<file path="src/rtl/state_dump_unit.sv">
// Post-run architectural state dump: counts RUN cycles, then on halt or cycle budget freezes the
// CPU and streams the register file followed by a data-memory window over a valid/ready port.
module state_dump_unit #(
    parameter int unsigned REG_WIDTH       = 64,
    parameter int unsigned RF_DEPTH        = 32,
    parameter int unsigned DMEM_DUMP_DEPTH = 9,
    parameter int unsigned DMEM_ADDR_WIDTH = 10,
    parameter int unsigned CNT_WIDTH       = 16,
    localparam int unsigned RF_AW          = (RF_DEPTH > 1) ? $clog2(RF_DEPTH) : 1
) (
    input  logic                       clk,
    input  logic                       reset_b,
    input  logic [CNT_WIDTH-1:0]       run_cycles,
    input  logic                       halt_i,
    output logic [RF_AW-1:0]           rf_raddr,
    input  logic [REG_WIDTH-1:0]       rf_rdata,
    output logic [DMEM_ADDR_WIDTH-1:0] dm_raddr,
    input  logic [REG_WIDTH-1:0]       dm_rdata,
    output logic                       cpu_stall,
    output logic                       dump_valid,
    input  logic                       dump_ready,
    output logic                       dump_is_mem,
    output logic [15:0]                dump_index,
    output logic [REG_WIDTH-1:0]       dump_data,
    output logic                       dump_last,
    output logic                       done,
    output logic [CNT_WIDTH-1:0]       cycle_count
);

    typedef enum logic [1:0] {
        StRun,
        StDumpRf,
        StDumpMem,
        StDone
    } state_e;

    localparam bit          HasMem  = (DMEM_DUMP_DEPTH != 0);
    localparam logic [15:0] RfLast  = 16'(RF_DEPTH - 1);
    localparam logic [15:0] MemLast = HasMem ? 16'(DMEM_DUMP_DEPTH - 1) : 16'd0;

    state_e               state_q;
    logic [CNT_WIDTH-1:0] cnt_q;
    logic [15:0]          idx_q;

    logic [CNT_WIDTH-1:0] run_target;
    logic                 trigger;
    logic                 xfer;
    logic                 rf_last_beat;
    logic                 mem_last_beat;

    always_comb begin
        run_target    = run_cycles - CNT_WIDTH'(1);
        // Budget check uses the pre-increment count, so the trigger lands on edge run_cycles.
        trigger       = halt_i || ((run_cycles != '0) && (cnt_q == run_target));
        xfer          = dump_valid && dump_ready;
        rf_last_beat  = (idx_q == RfLast);
        mem_last_beat = (idx_q == MemLast);
    end

    always_ff @(posedge clk or negedge reset_b) begin
        if (!reset_b) begin
            state_q <= StRun;
            cnt_q   <= '0;
            idx_q   <= '0;
        end else begin
            case (state_q)
                StRun: begin
                    if (cnt_q != '1) begin
                        cnt_q <= cnt_q + CNT_WIDTH'(1);
                    end
                    idx_q <= '0;
                    if (trigger) begin
                        state_q <= StDumpRf;
                    end
                end
                StDumpRf: begin
                    if (xfer) begin
                        if (rf_last_beat) begin
                            idx_q <= '0;
                            if (HasMem) begin
                                state_q <= StDumpMem;
                            end else begin
                                state_q <= StDone;
                            end
                        end else begin
                            idx_q <= idx_q + 16'd1;
                        end
                    end
                end
                StDumpMem: begin
                    if (xfer) begin
                        if (mem_last_beat) begin
                            state_q <= StDone;
                        end else begin
                            idx_q <= idx_q + 16'd1;
                        end
                    end
                end
                StDone: begin
                    state_q <= StDone;
                end
                default: begin
                    state_q <= StRun;
                end
            endcase
        end
    end

    always_comb begin
        cpu_stall   = (state_q != StRun);
        dump_valid  = (state_q == StDumpRf) || (state_q == StDumpMem);
        dump_is_mem = (state_q == StDumpMem);
        done        = (state_q == StDone);
        dump_index  = idx_q;
        cycle_count = cnt_q;
        rf_raddr    = idx_q[RF_AW-1:0];
        dm_raddr    = idx_q[DMEM_ADDR_WIDTH-1:0];
        dump_data   = dump_is_mem ? dm_rdata : rf_rdata;
        dump_last   = ((state_q == StDumpMem) && mem_last_beat) ||
                      (!HasMem && (state_q == StDumpRf) && rf_last_beat);
    end

endmodule

</file>
<file path="config.mk">
export PLATFORM = asap7
export DESIGN_NAME = state_dump_unit
export DESIGN_NICKNAME = d
export VERILOG_FILES = /design/src/rtl/state_dump_unit.sv
export SDC_FILE = /design/constraint.sdc
export NUM_CORES = 1
export LEC_CHECK = 0
export ABC_AREA = 1
export BUFFER_PORTS_ARGS = -buffer_cell BUFx2_ASAP7_75t_R
export CORE_MARGIN = 3
export CORE_UTILIZATION = 43
export CORNER = TC
export CTS_CLUSTER_DIAMETER = 15
export DETAILED_ROUTE_END_ITERATION = 8
export GPL_TIMING_DRIVEN = 0
export PLACE_DENSITY = 0.8
export SLEW_MARGIN = 20
export SYNTH_ARGS = -nofsm -noshare
export SYNTH_HDL_FRONTEND = slang
export SYNTH_SLANG_ARGS = --single-unit
</file>
<file path="constraint.sdc">
# times in ps, capacitances in fF
create_clock -name clk -period 310 [get_ports clk]
set_input_delay 15.5 -clock clk [delete_from_list [all_inputs] [get_ports clk]]
set_output_delay 15.5 -clock clk [all_outputs]
set_load 2 [all_outputs]
</file>
==> results of run 1 <==
## per-layer routing
layer,wire length [um],vias to the layer above
M1,-,2445
M2,762,3151
M3,984,482
M4,555,102
M5,161,0
M6,0,0
M7,0,-
## through the flow
step / worst slack [ps] / total power, mW
5_1_grt: -17.0 / 0.553
4_1_cts: -10.2 / 0.528
6_report: -7.91 / 0.533
3_5_place_dp: -45.0 / 0.420
3_3_place_gp: -43.9 / 0.418
2_1_floorplan: -23.8 / 0.306
## area by class of cell
type / instances / share of cell area [%]
Clock buffer: 7 / 0.980
Sequential cell: 34 / 14.2
Buffer: 47 / 4.98
Tie cell: 34 / 1.64
Timing Repair Buffer: 306 / 25.5
Tap cell: 86 / 2.76
Clock inverter: 1 / 0.0964
Multi-Input combinational cell: 400 / 46.2
Inverter: 71 / 3.68
## sequential cells by signal (all words and copies together), names as in the netlist
signal,count
cycle_count,16
dump_index,16
state_q,2
## cell families (layout without fill, tap and decap cells)
family	after synthesis	in the layout	synth area share [%]
AND/OR/NAND/NOR	237	237	37.6
AO/OA/AOI/OAI	127	127	20.6
buffers and inverters	119	432	11.4
XOR/XNOR	36	36	9.40
flip-flops	34	34	20.9
other	1	34	0.0711
## what timing repair did
action | CTS | global route
pin swaps | 9 | 16
gates cloned | 1 | 1
hold endpoints to repair | 34 | 0
setup buffers | 17 | 23
hold buffers | 3 | 0
setup endpoints to repair | 87 | 89
resized for setup | 30 | 24
## path summary, 6_finish.rpt
path,from,to,slack (ps)
max reg2reg,cycle_count[1]$_DFFE_PN0P_,cycle_count[0]$_DFFE_PN0P_,-8
min,reset_b,dump_index[2]$_DFFE_PN0P_,10
max in group asynchronous,reset_b,cycle_count[6]$_DFFE_PN0P_,223
min in group clk,halt_i,state_q[0]$_DFFE_PN0P_,19
max,cycle_count[1]$_DFFE_PN0P_,cycle_count[0]$_DFFE_PN0P_,-8
min reg2reg,state_q[1]$_DFFE_PN0P_,state_q[1]$_DFFE_PN0P_,77
## power by group
part           total [mW]  internal [mW]  switching [mW]
logic               0.300          0.158           0.142
clock network       0.104         0.0549          0.0489
registers           0.129          0.111          0.0179
## worst max-delay path, cell delays in order (launching register included)
cell	delay (ps)
DFFASRHQNx1	71
NOR2x2	22
NAND2x2	17
NOR2x2	13
AND3x4	29
NAND2x2	14
NOR2x2	13
AND3x4	28
NAND2x2	17
OAI21x1	18
BUFx3	26
XOR2x2	32
## cells in the mapped netlist (2+ instances only)
cell,count,area (um^2)
BUFx2,41,2.99
AND2x2,16,1.40
DFFASRHQNx1,34,12.9
INVx2,5,0.292
AND4x1,5,0.510
OAI21x1,29,3.38
OR4x1,2,0.204
NOR2x2,8,1.17
NOR3x1,5,0.802
AOI21x1,13,1.52
NAND3x1,9,1.44
AND3x4,2,0.408
XNOR2x2,7,1.12
BUFx3,3,0.262
NAND2x1,54,4.72
BUFx6f,3,0.437
OR3x1,9,0.787
OA21x2,10,1.02
AO21x1,73,6.39
NAND2x2,9,1.31
NOR2x1,39,3.41
XOR2x2,28,4.49
INVx1,65,2.84
AND3x1,77,6.74
==> impl_metrics.csv, run 1 <==
group,metric,value,unit
layout,multiInputGateArea,41.9,um^2
sta,clock_skew,4.43,ps
layout,postLayoutCellArea,90.7,um^2
layout,nets,1047,
layout,layout_commonest_cell,"BUFx2",
sta,hold_slack,9.62,ps
worst_setup_path,cp_max_fo,3,
sta,period_needed,318,ps
sta,worst_pin_slew,125,ps
sta,drv_slew,0,
power_and_ir_drop,p_per_area,5870,nW/um^2
place,dp_cells,934,
place,io_buffers,261,
layout,syn_to_final_growth,47.4,%
worst_setup_path,start_kind,"register",
layout,utilization,65.5,%
worst_setup_path,cp.required,352,ps
detailed_routing,dr.pass1.iters,4,
layout,diodes,0,
global_route,grtUsagem4,8.43,%
global_route,grt_pass1_vias,5468,
detailed_routing,antenna_left,0,
logic_synthesis,avgSynthCellArea,0.111,um^2
logic_synthesis,synth_seq_cells,34,
clocking,numCtsBuffers,5,
layout,drive_above_1_share,51.1,%
clocking,numClockSinks,34,
place,dpl_cell_area,84.6,um^2
logic_synthesis,ys_seq_area_share,20.9,%
min_path,holdCritPathClass,"in2async",
logic_synthesis,dominantRegCellSynth,"DFFASRHQNx1",
sta,fin_crit_sh,103,%
detailed_routing,via_count,6180,
global_route,use_m2,15.7,%
detailed_routing,via_per_inst,6.27,
worst_setup_path,endpoint_kind,"register",
global_route,grt_pass1_wl,3.41,mm
global_route,gr-total-overflow,0,
clocking,htreeDepth,2,
logic_synthesis,synth_cell_type_count,32,
logic_synthesis,yosysWarnings,1,
sta,rsz0062_at_grt,"true",
worst_setup_path,arrival,360,ps
sta,clock.fmax,3.15,GHz
logic_synthesis,ys_async_sr_fraction,100,%
floorplanning,start_util,44.4,%
clocking,clock_path_buffers,2,
sta,relSlewSlack,60.8,%
place,gp_congestion,0.601,
power_and_ir_drop,leakage,84.0,nW
flow_run,drv_cap,0,
floorplanning,die-area,323,um^2
floorplanning,die_w,18.0,um
clocking,clk_pin_slew_worst_paths,25,ps
global_route,grt_max_degree,28,
global_route,busiest_layer,"M2",
clocking,cts-root-buf,"BUFx4",
global_route,grt_use_total,8.59,%
sta,setup-tns-final,-24.6,ps
logic_synthesis,syn-instance-count,554,
floorplanning,core_area,139,um^2
outcome,violations,"setup timing",
layout,fill_cells,784,
floorplanning,fp.dieH,18.0,um
floorplanning,pin_count,264,
detailed_routing,drt_iter0_markers,67,
sta,fin_ws,-7.91,ps
sta,setup_viol,9,
outcome,status,"complete, but fails checks",
clocking,tritoncts,"built",
layout,fin_cells,986,
place,dp_hpwl,2.12,mm
global_route,use_m3,15.0,%
clocking,clk_latency,57,ps
floorplanning,rows,43,
layout,mostFrequentLayoutCells,"BUFx2 (288), AND3x1 (76), AO21x1 (72), INVx1 (58), NAND2x1 (51)",
worst_setup_path,reg2reg_depth,11,
worst_setup_path,crit_type,"reg2reg",
layout,ff_latch_area,12.9,um^2
power_and_ir_drop,peakVddDrop,2380,uV
detailed_routing,wl,2.46,mm
detailed_routing,wl_per_cell,2.50,um
sta,finalHoldViolCount,0,
detailed_routing,drc,0,
logic_synthesis,synthesis.area,61.6,um^2
Note: power is estimated with default switching activity, not from simulation.
==> run 2, diff against run 1 <==
- MAX_ROUTING_LAYER: not set -> M5
- SETUP_SLACK_MARGIN: not set -> 2.0
- SLEW_MARGIN: 20 -> not set
==> run 2 against run 1 <==
Net effect: the flow still finishes with violations (setup timing); first-iteration DRC count is 67% higher; critical path depth is 1 higher; total power is 3.1% lower; clock skew is 1.2 ps lower; combinational power is 2% lower; largest cell class unchanged; setup slack worse by 3.0 ps; final area is 1.1% lower; cell count is 1.0% lower; utilization is 0.72 points lower; critical endpoint is now cycle_count[4]$_DFFE_PN0P_; fmax is 0.95% lower; non-clock buffer count is 10 lower.
==> impl_metrics.csv, run 2 (synthesized netlist as in run 1, its figures left out) <==
group,metric,value,unit
clocking,htreeDepth,2,
global_route,gr-total-overflow,0,
detailed_routing,via_per_inst,6.29,
global_route,grt_pass1_vias,5365,
power_and_ir_drop,peakVddDrop,2700,uV
layout,drive_above_1_share,50.6,%
clocking,clk_latency,57,ps
floorplanning,pin_count,264,
floorplanning,start_util,44.4,%
detailed_routing,wl_per_cell,2.46,um
sta,period_needed,321,ps
floorplanning,die-area,323,um^2
clocking,tritoncts,"built",
layout,nets,1037,
layout,syn_to_final_growth,45.8,%
sta,worst_pin_slew,154,ps
detailed_routing,drt_iter0_markers,112,
worst_setup_path,crit_type,"reg2reg",
worst_setup_path,reg2reg_depth,12,
global_route,grt_max_degree,32,
worst_setup_path,arrival,363,ps
detailed_routing,drc,0,
detailed_routing,wl,2.40,mm
layout,diodes,0,
sta,finalHoldViolCount,0,
min_path,holdCritPathClass,"in2async",
global_route,grt_pass1_wl,3.37,mm
layout,fin_cells,976,
place,io_buffers,261,
worst_setup_path,timing.rr.start,"cycle_count[0]$_DFFE_PN0P_",
floorplanning,fp.dieH,18.0,um
sta,relSlewSlack,52.0,%
sta,clock_skew,3.22,ps
detailed_routing,antenna_left,0,
sta,setup-tns-final,-111,ps
floorplanning,rows,43,
worst_setup_path,r2r_slack,-11,ps
worst_setup_path,start_kind,"register",
worst_setup_path,cp_max_fo,4,
sta,clock.fmax,3.12,GHz
clocking,clk_pin_slew_worst_paths,23,ps
clocking,clock_path_buffers,2,
floorplanning,core_area,139,um^2
layout,layout_commonest_cell,"BUFx2",
worst_setup_path,cp.required,352,ps
clocking,cts-root-buf,"BUFx4",
power_and_ir_drop,leakage,82.5,nW
outcome,violations,"setup timing",
place,dp_hpwl,2.09,mm
floorplanning,die_w,18.0,um
power_and_ir_drop,finalPower,0.516,mW
place,dp_cells,934,
flow_run,drv_cap,0,
worst_setup_path,cpMaxStageDelayCell,"DFFASRHQNx1",
sta,rsz0062_at_grt,"true",
clocking,numClockSinks,34,
layout,mostFrequentLayoutCells,"BUFx2 (285), AND3x1 (76), AO21x1 (72), INVx1 (58), NAND2x1 (51)",
sta,fin_crit_sh,104,%
worst_setup_path,timing.rr.end,"cycle_count[4]$_DFFE_PN0P_",
sta,fin_ws,-10.9,ps
global_route,grt_use_total,11.0,%
worst_setup_path,crit_chain,"BUFx6f -> NOR2x2 -> NAND2x2 -> NOR2x2 -> AND3x4 -> NAND2x2 -> NOR2x2 -> AND3x4 -> NAND2x2 -> BUFx3 -> OA21x2 -> XOR2x2",
sta,drv_slew,0,
worst_setup_path,critPathMaxStageDelay,63,ps
sta,setup_viol,18,
place,gp_congestion,0.663,
worst_setup_path,endpoint_kind,"register",
detailed_routing,via_count,6136,
clocking,numCtsBuffers,5,
layout,utilization,64.8,%
detailed_routing,dr.pass1.iters,4,
outcome,status,"complete, but fails checks",
power_and_ir_drop,p_per_area,5750,nW/um^2
==> run 2: worst max path at each step <==
stage / from / to / cells past startpoint
after global placement: cycle_count[2]$_DFFE_PN0P_ / cycle_count[8]$_DFFE_PN0P_ / 12
after global routing: cycle_count[0]$_DFFE_PN0P_ / cycle_count[12]$_DFFE_PN0P_ / 12
after CTS: cycle_count[0]$_DFFE_PN0P_ / cycle_count[12]$_DFFE_PN0P_ / 12
final: cycle_count[0]$_DFFE_PN0P_ / cycle_count[4]$_DFFE_PN0P_ / 12
after floorplan: cycle_count[2]$_DFFE_PN0P_ / cycle_count[8]$_DFFE_PN0P_ / 12
after detailed placement: cycle_count[2]$_DFFE_PN0P_ / cycle_count[9]$_DFFE_PN0P_ / 12
==> run 2: area by class of cell <==
type	count	area, um^2
Clock buffer	6	0.685
Buffer	48	4.78
Sequential cell	34	12.9
Inverter	71	3.35
Multi-Input combinational cell	400	41.8
Fill cell	763	48.8
Tie cell	34	1.49
Clock inverter	2	0.146
Timing Repair Buffer	295	22.1
Tap cell	86	2.51
==> run 2: routing by layer <==
layer / global-route usage (%) / up-vias / routed length (um)
M7: - / - / 0
M6: - / 0 / 0
M5: 2.99 / 0 / 141
M4: 6.34 / 97 / 457
M3: 14.8 / 517 / 946
M2: 17.6 / 3097 / 857
M1: - / 2425 / -
==> run 2: timing repair <==
action	in CTS	in global routing
hold buffers	3	0
setup buffers	14	15
hold endpoints to repair	34	0
pin swaps	8	6
setup endpoints to repair	88	92
cloned	1	1
gates resized for setup	33	25
==> run 2: critical path, delay by kind of cell (launching register included) <==
| family | cells | cell delay (ps) |
|---|---|---|
| xor+xnor | 1 | 32 |
| buf+inv | 2 | 48 |
| flops | 1 | 63 |
| simple gates | 8 | 136 |
| compound gates | 1 | 25 |
==> run 2: power by group <==
group	leakage (nW)	internal, mW	switching (mW)
registers	5.31	0.111	0.0173
clock network	0.989	0.0426	0.0500
logic	76.2	0.154	0.141
total	82.5	0.307	0.209
==> run 2: per-stage QoR <==
step | hold slack [ps] | instance area (um^2) | setup slack (ps)
finish | 9.55 | 89.7 | -10.9
global route | 11.2 | 89.7 | -21.2
CTS | 12.5 | 87.7 | -11.1
detailed placement | 46.2 | 84.6 | -44.9
global placement | 48.8 | 84.6 | -43.2
floorplan | -5.66 | 63.1 | -23.8
==> run 3, diff against run 2 <==
- CORE_ASPECT_RATIO: not set -> 0.6
- CORE_UTILIZATION: 43 -> 30
- PLACE_DENSITY: 0.8 -> not set
==> run 3 against run 2 <==
Net effect: the run still ends with setup timing unresolved; register-to-register slack lost 4 ps; final area grew 0.50%; critical path type unchanged; global-route usage shrank 2.6 points; utilization shrank 20 points.
==> impl_metrics.csv, run 3 (synthesized netlist as in run 1, its figures left out) <==
group,metric,value,unit
outcome,status,"complete, but fails checks",
outcome,violations,"setup timing",
place,gp_congestion,0.602,
power_and_ir_drop,leakage,84.1,nW
layout,layout_commonest_cell,"BUFx2",
worst_setup_path,cp_max_fo,5,
clocking,cts-root-buf,"BUFx4",
power_and_ir_drop,peakVddDrop,1660,uV
sta,finalHoldViolCount,0,
layout,fill_cells,1114,
worst_setup_path,arrival,367,ps
worst_setup_path,r2r_slack,-15,ps
place,dpl_cell_area,84.4,um^2
detailed_routing,dr.pass1.iters,3,
detailed_routing,drc,0,
sta,worst_pin_slew,164,ps
worst_setup_path,timing.rr.end,"cycle_count[12]$_DFFE_PN0P_",
clocking,tritoncts,"built",
flow_run,drv_cap,0,
sta,relSlewSlack,48.9,%
detailed_routing,via_count,6101,
detailed_routing,wl,2.40,mm
floorplanning,rows,40,
layout,utilization,45.2,%
detailed_routing,wl_per_cell,2.46,um
layout,fin_cells,975,
floorplanning,start_util,30.9,%
sta,setup-tns-final,-133,ps
detailed_routing,antenna_left,0,
sta,fin_ws,-14.5,ps
worst_setup_path,crit_family,"simple AND/OR/NAND/NOR gates",
power_and_ir_drop,p_per_area,5650,nW/um^2
min_path,holdCritPathClass,"in2async",
global_route,grt_max_degree,35,
place,dp_cells,928,
worst_setup_path,crit_chain,"BUFx6f -> NOR2x2 -> NAND2x2 -> NOR2x2 -> AND3x4 -> NAND2x2 -> NOR2x2 -> AND3x4 -> NAND2x2 -> OAI21x1 -> BUFx6f -> OA21x2",
worst_setup_path,worst-path-buf-inv,2,
global_route,grt_use_total,8.39,%
worst_setup_path,timing.rr.start,"cycle_count[0]$_DFFE_PN0P_",
floorplanning,die_w,24.5,um
place,dp_hpwl,2.09,mm
worst_setup_path,critPathMaxStageDelay,62,ps
layout,syn_to_final_growth,46.5,%
sta,clock.fmax,3.08,GHz
clocking,clock_path_buffers,2,
worst_setup_path,crit_end,"cycle_count[12]$_DFFE_PN0P_",
worst_setup_path,cp.required,352,ps
layout,nets,1042,
clocking,clk_pin_slew_worst_paths,24,ps
global_route,gr-total-overflow,0,
worst_setup_path,reg2reg_depth,12,
sta,period_needed,325,ps
layout,diodes,0,
worst_setup_path,start_kind,"register",
detailed_routing,drt_iter0_markers,111,
clocking,numCtsBuffers,5,
layout,drive_above_1_share,51.1,%
global_route,grt_pass1_wl,3.34,mm
clocking,numClockSinks,34,
floorplanning,fp.dieH,17.1,um
sta,clock_skew,4.55,ps
worst_setup_path,cp-startpoint,"cycle_count[0]$_DFFE_PN0P_",
floorplanning,core_area,199,um^2
place,dp_slack,-48.0,ps
worst_setup_path,crit_type,"reg2reg",
layout,postLayoutCellArea,90.2,um^2
layout,mostFrequentLayoutCells,"BUFx2 (285), AND3x1 (75), AO21x1 (72), INVx1 (58), NAND2x1 (51)",
sta,rsz0062_at_grt,"true",
place,io_buffers,261,
worst_setup_path,cp_num_cells,12,
floorplanning,pin_count,264,
worst_setup_path,endpoint_kind,"register",
detailed_routing,via_per_inst,6.26,
worst_setup_path,cpMaxStageDelayCell,"DFFASRHQNx1",
clocking,htreeDepth,2,
sta,drv_slew,0,
sta,setup_viol,18,
global_route,grt_pass1_vias,5409,
floorplanning,die-area,419,um^2
clocking,clk_latency,57,ps
sta,fin_crit_sh,105,%
## run 3: timing repair
action | CTS | global route
hold buffers | 3 | 0
setup buffers | 14 | 20
hold endpoints to repair | 34 | 0
setup endpoints to repair | 90 | 91
resized for setup | 39 | 26
pin swaps | 8 | 14
cloned | 2 | 0
## run 3: how the worst min path moves through the flow
stage	start	depth (start not counted)	to
floorplan	reset_b	0	cycle_count[0]$_DFFE_PN0P_
global placement	reset_b	1	dump_index[12]$_DFFE_PN0P_
detailed placement	reset_b	1	dump_index[12]$_DFFE_PN0P_
CTS	halt_i	7	state_q[0]$_DFFE_PN0P_
global route	reset_b	3	dump_index[15]$_DFFE_PN0P_
finish	reset_b	3	dump_index[15]$_DFFE_PN0P_
## run 3: through the flow
stage	total power, mW	hold WS, ps
after floorplan	0.306	-5.66
after global placement	0.420	48.7
after detailed placement	0.421	50.1
after CTS	0.510	14.5
after global routing	0.533	12.7
final	0.509	8.25
## run 3: worst reg2reg max path, delay by kind of cell, from the launching register on
| family | cells | stage delay, ps |
|---|---|---|
| AND/OR/NAND/NOR | 8 | 139 |
| buffers and inverters | 2 | 55 |
| AO/OA/AOI/OAI | 2 | 54 |
| flip-flops | 1 | 62 |
## run 3: layer usage
| layer | vias to the layer above | wire length (um) | track usage, % |
|---|---|---|---|
| M4 | 158 | 314 | 3.15 |
| M2 | 3053 | 945 | 14.8 |
| M5 | 0 | 266 | 3.51 |
| M1 | 2435 | - | - |
| M3 | 455 | 867 | 10.5 |
| M7 | - | 0 | - |
| M6 | 0 | 0 | - |
## run 3: final cells by class
type	count	area (um^2)	area share [%]
Buffer	48	4.87	5.40
Clock buffer	6	0.583	0.647
Clock inverter	2	0.160	0.178
Inverter	71	3.34	3.70
Multi-Input combinational cell	400	41.9	46.5
Sequential cell	34	12.9	14.3
Tap cell	80	2.33	2.59
Tie cell	34	1.49	1.65
Timing Repair Buffer	300	22.6	25.0
## run 3: power by group
group          leakage, nW  internal, mW  switching [mW]
Combinational         77.9         0.155           0.141
Sequential            5.31         0.111          0.0180
Clock                0.844        0.0352          0.0494
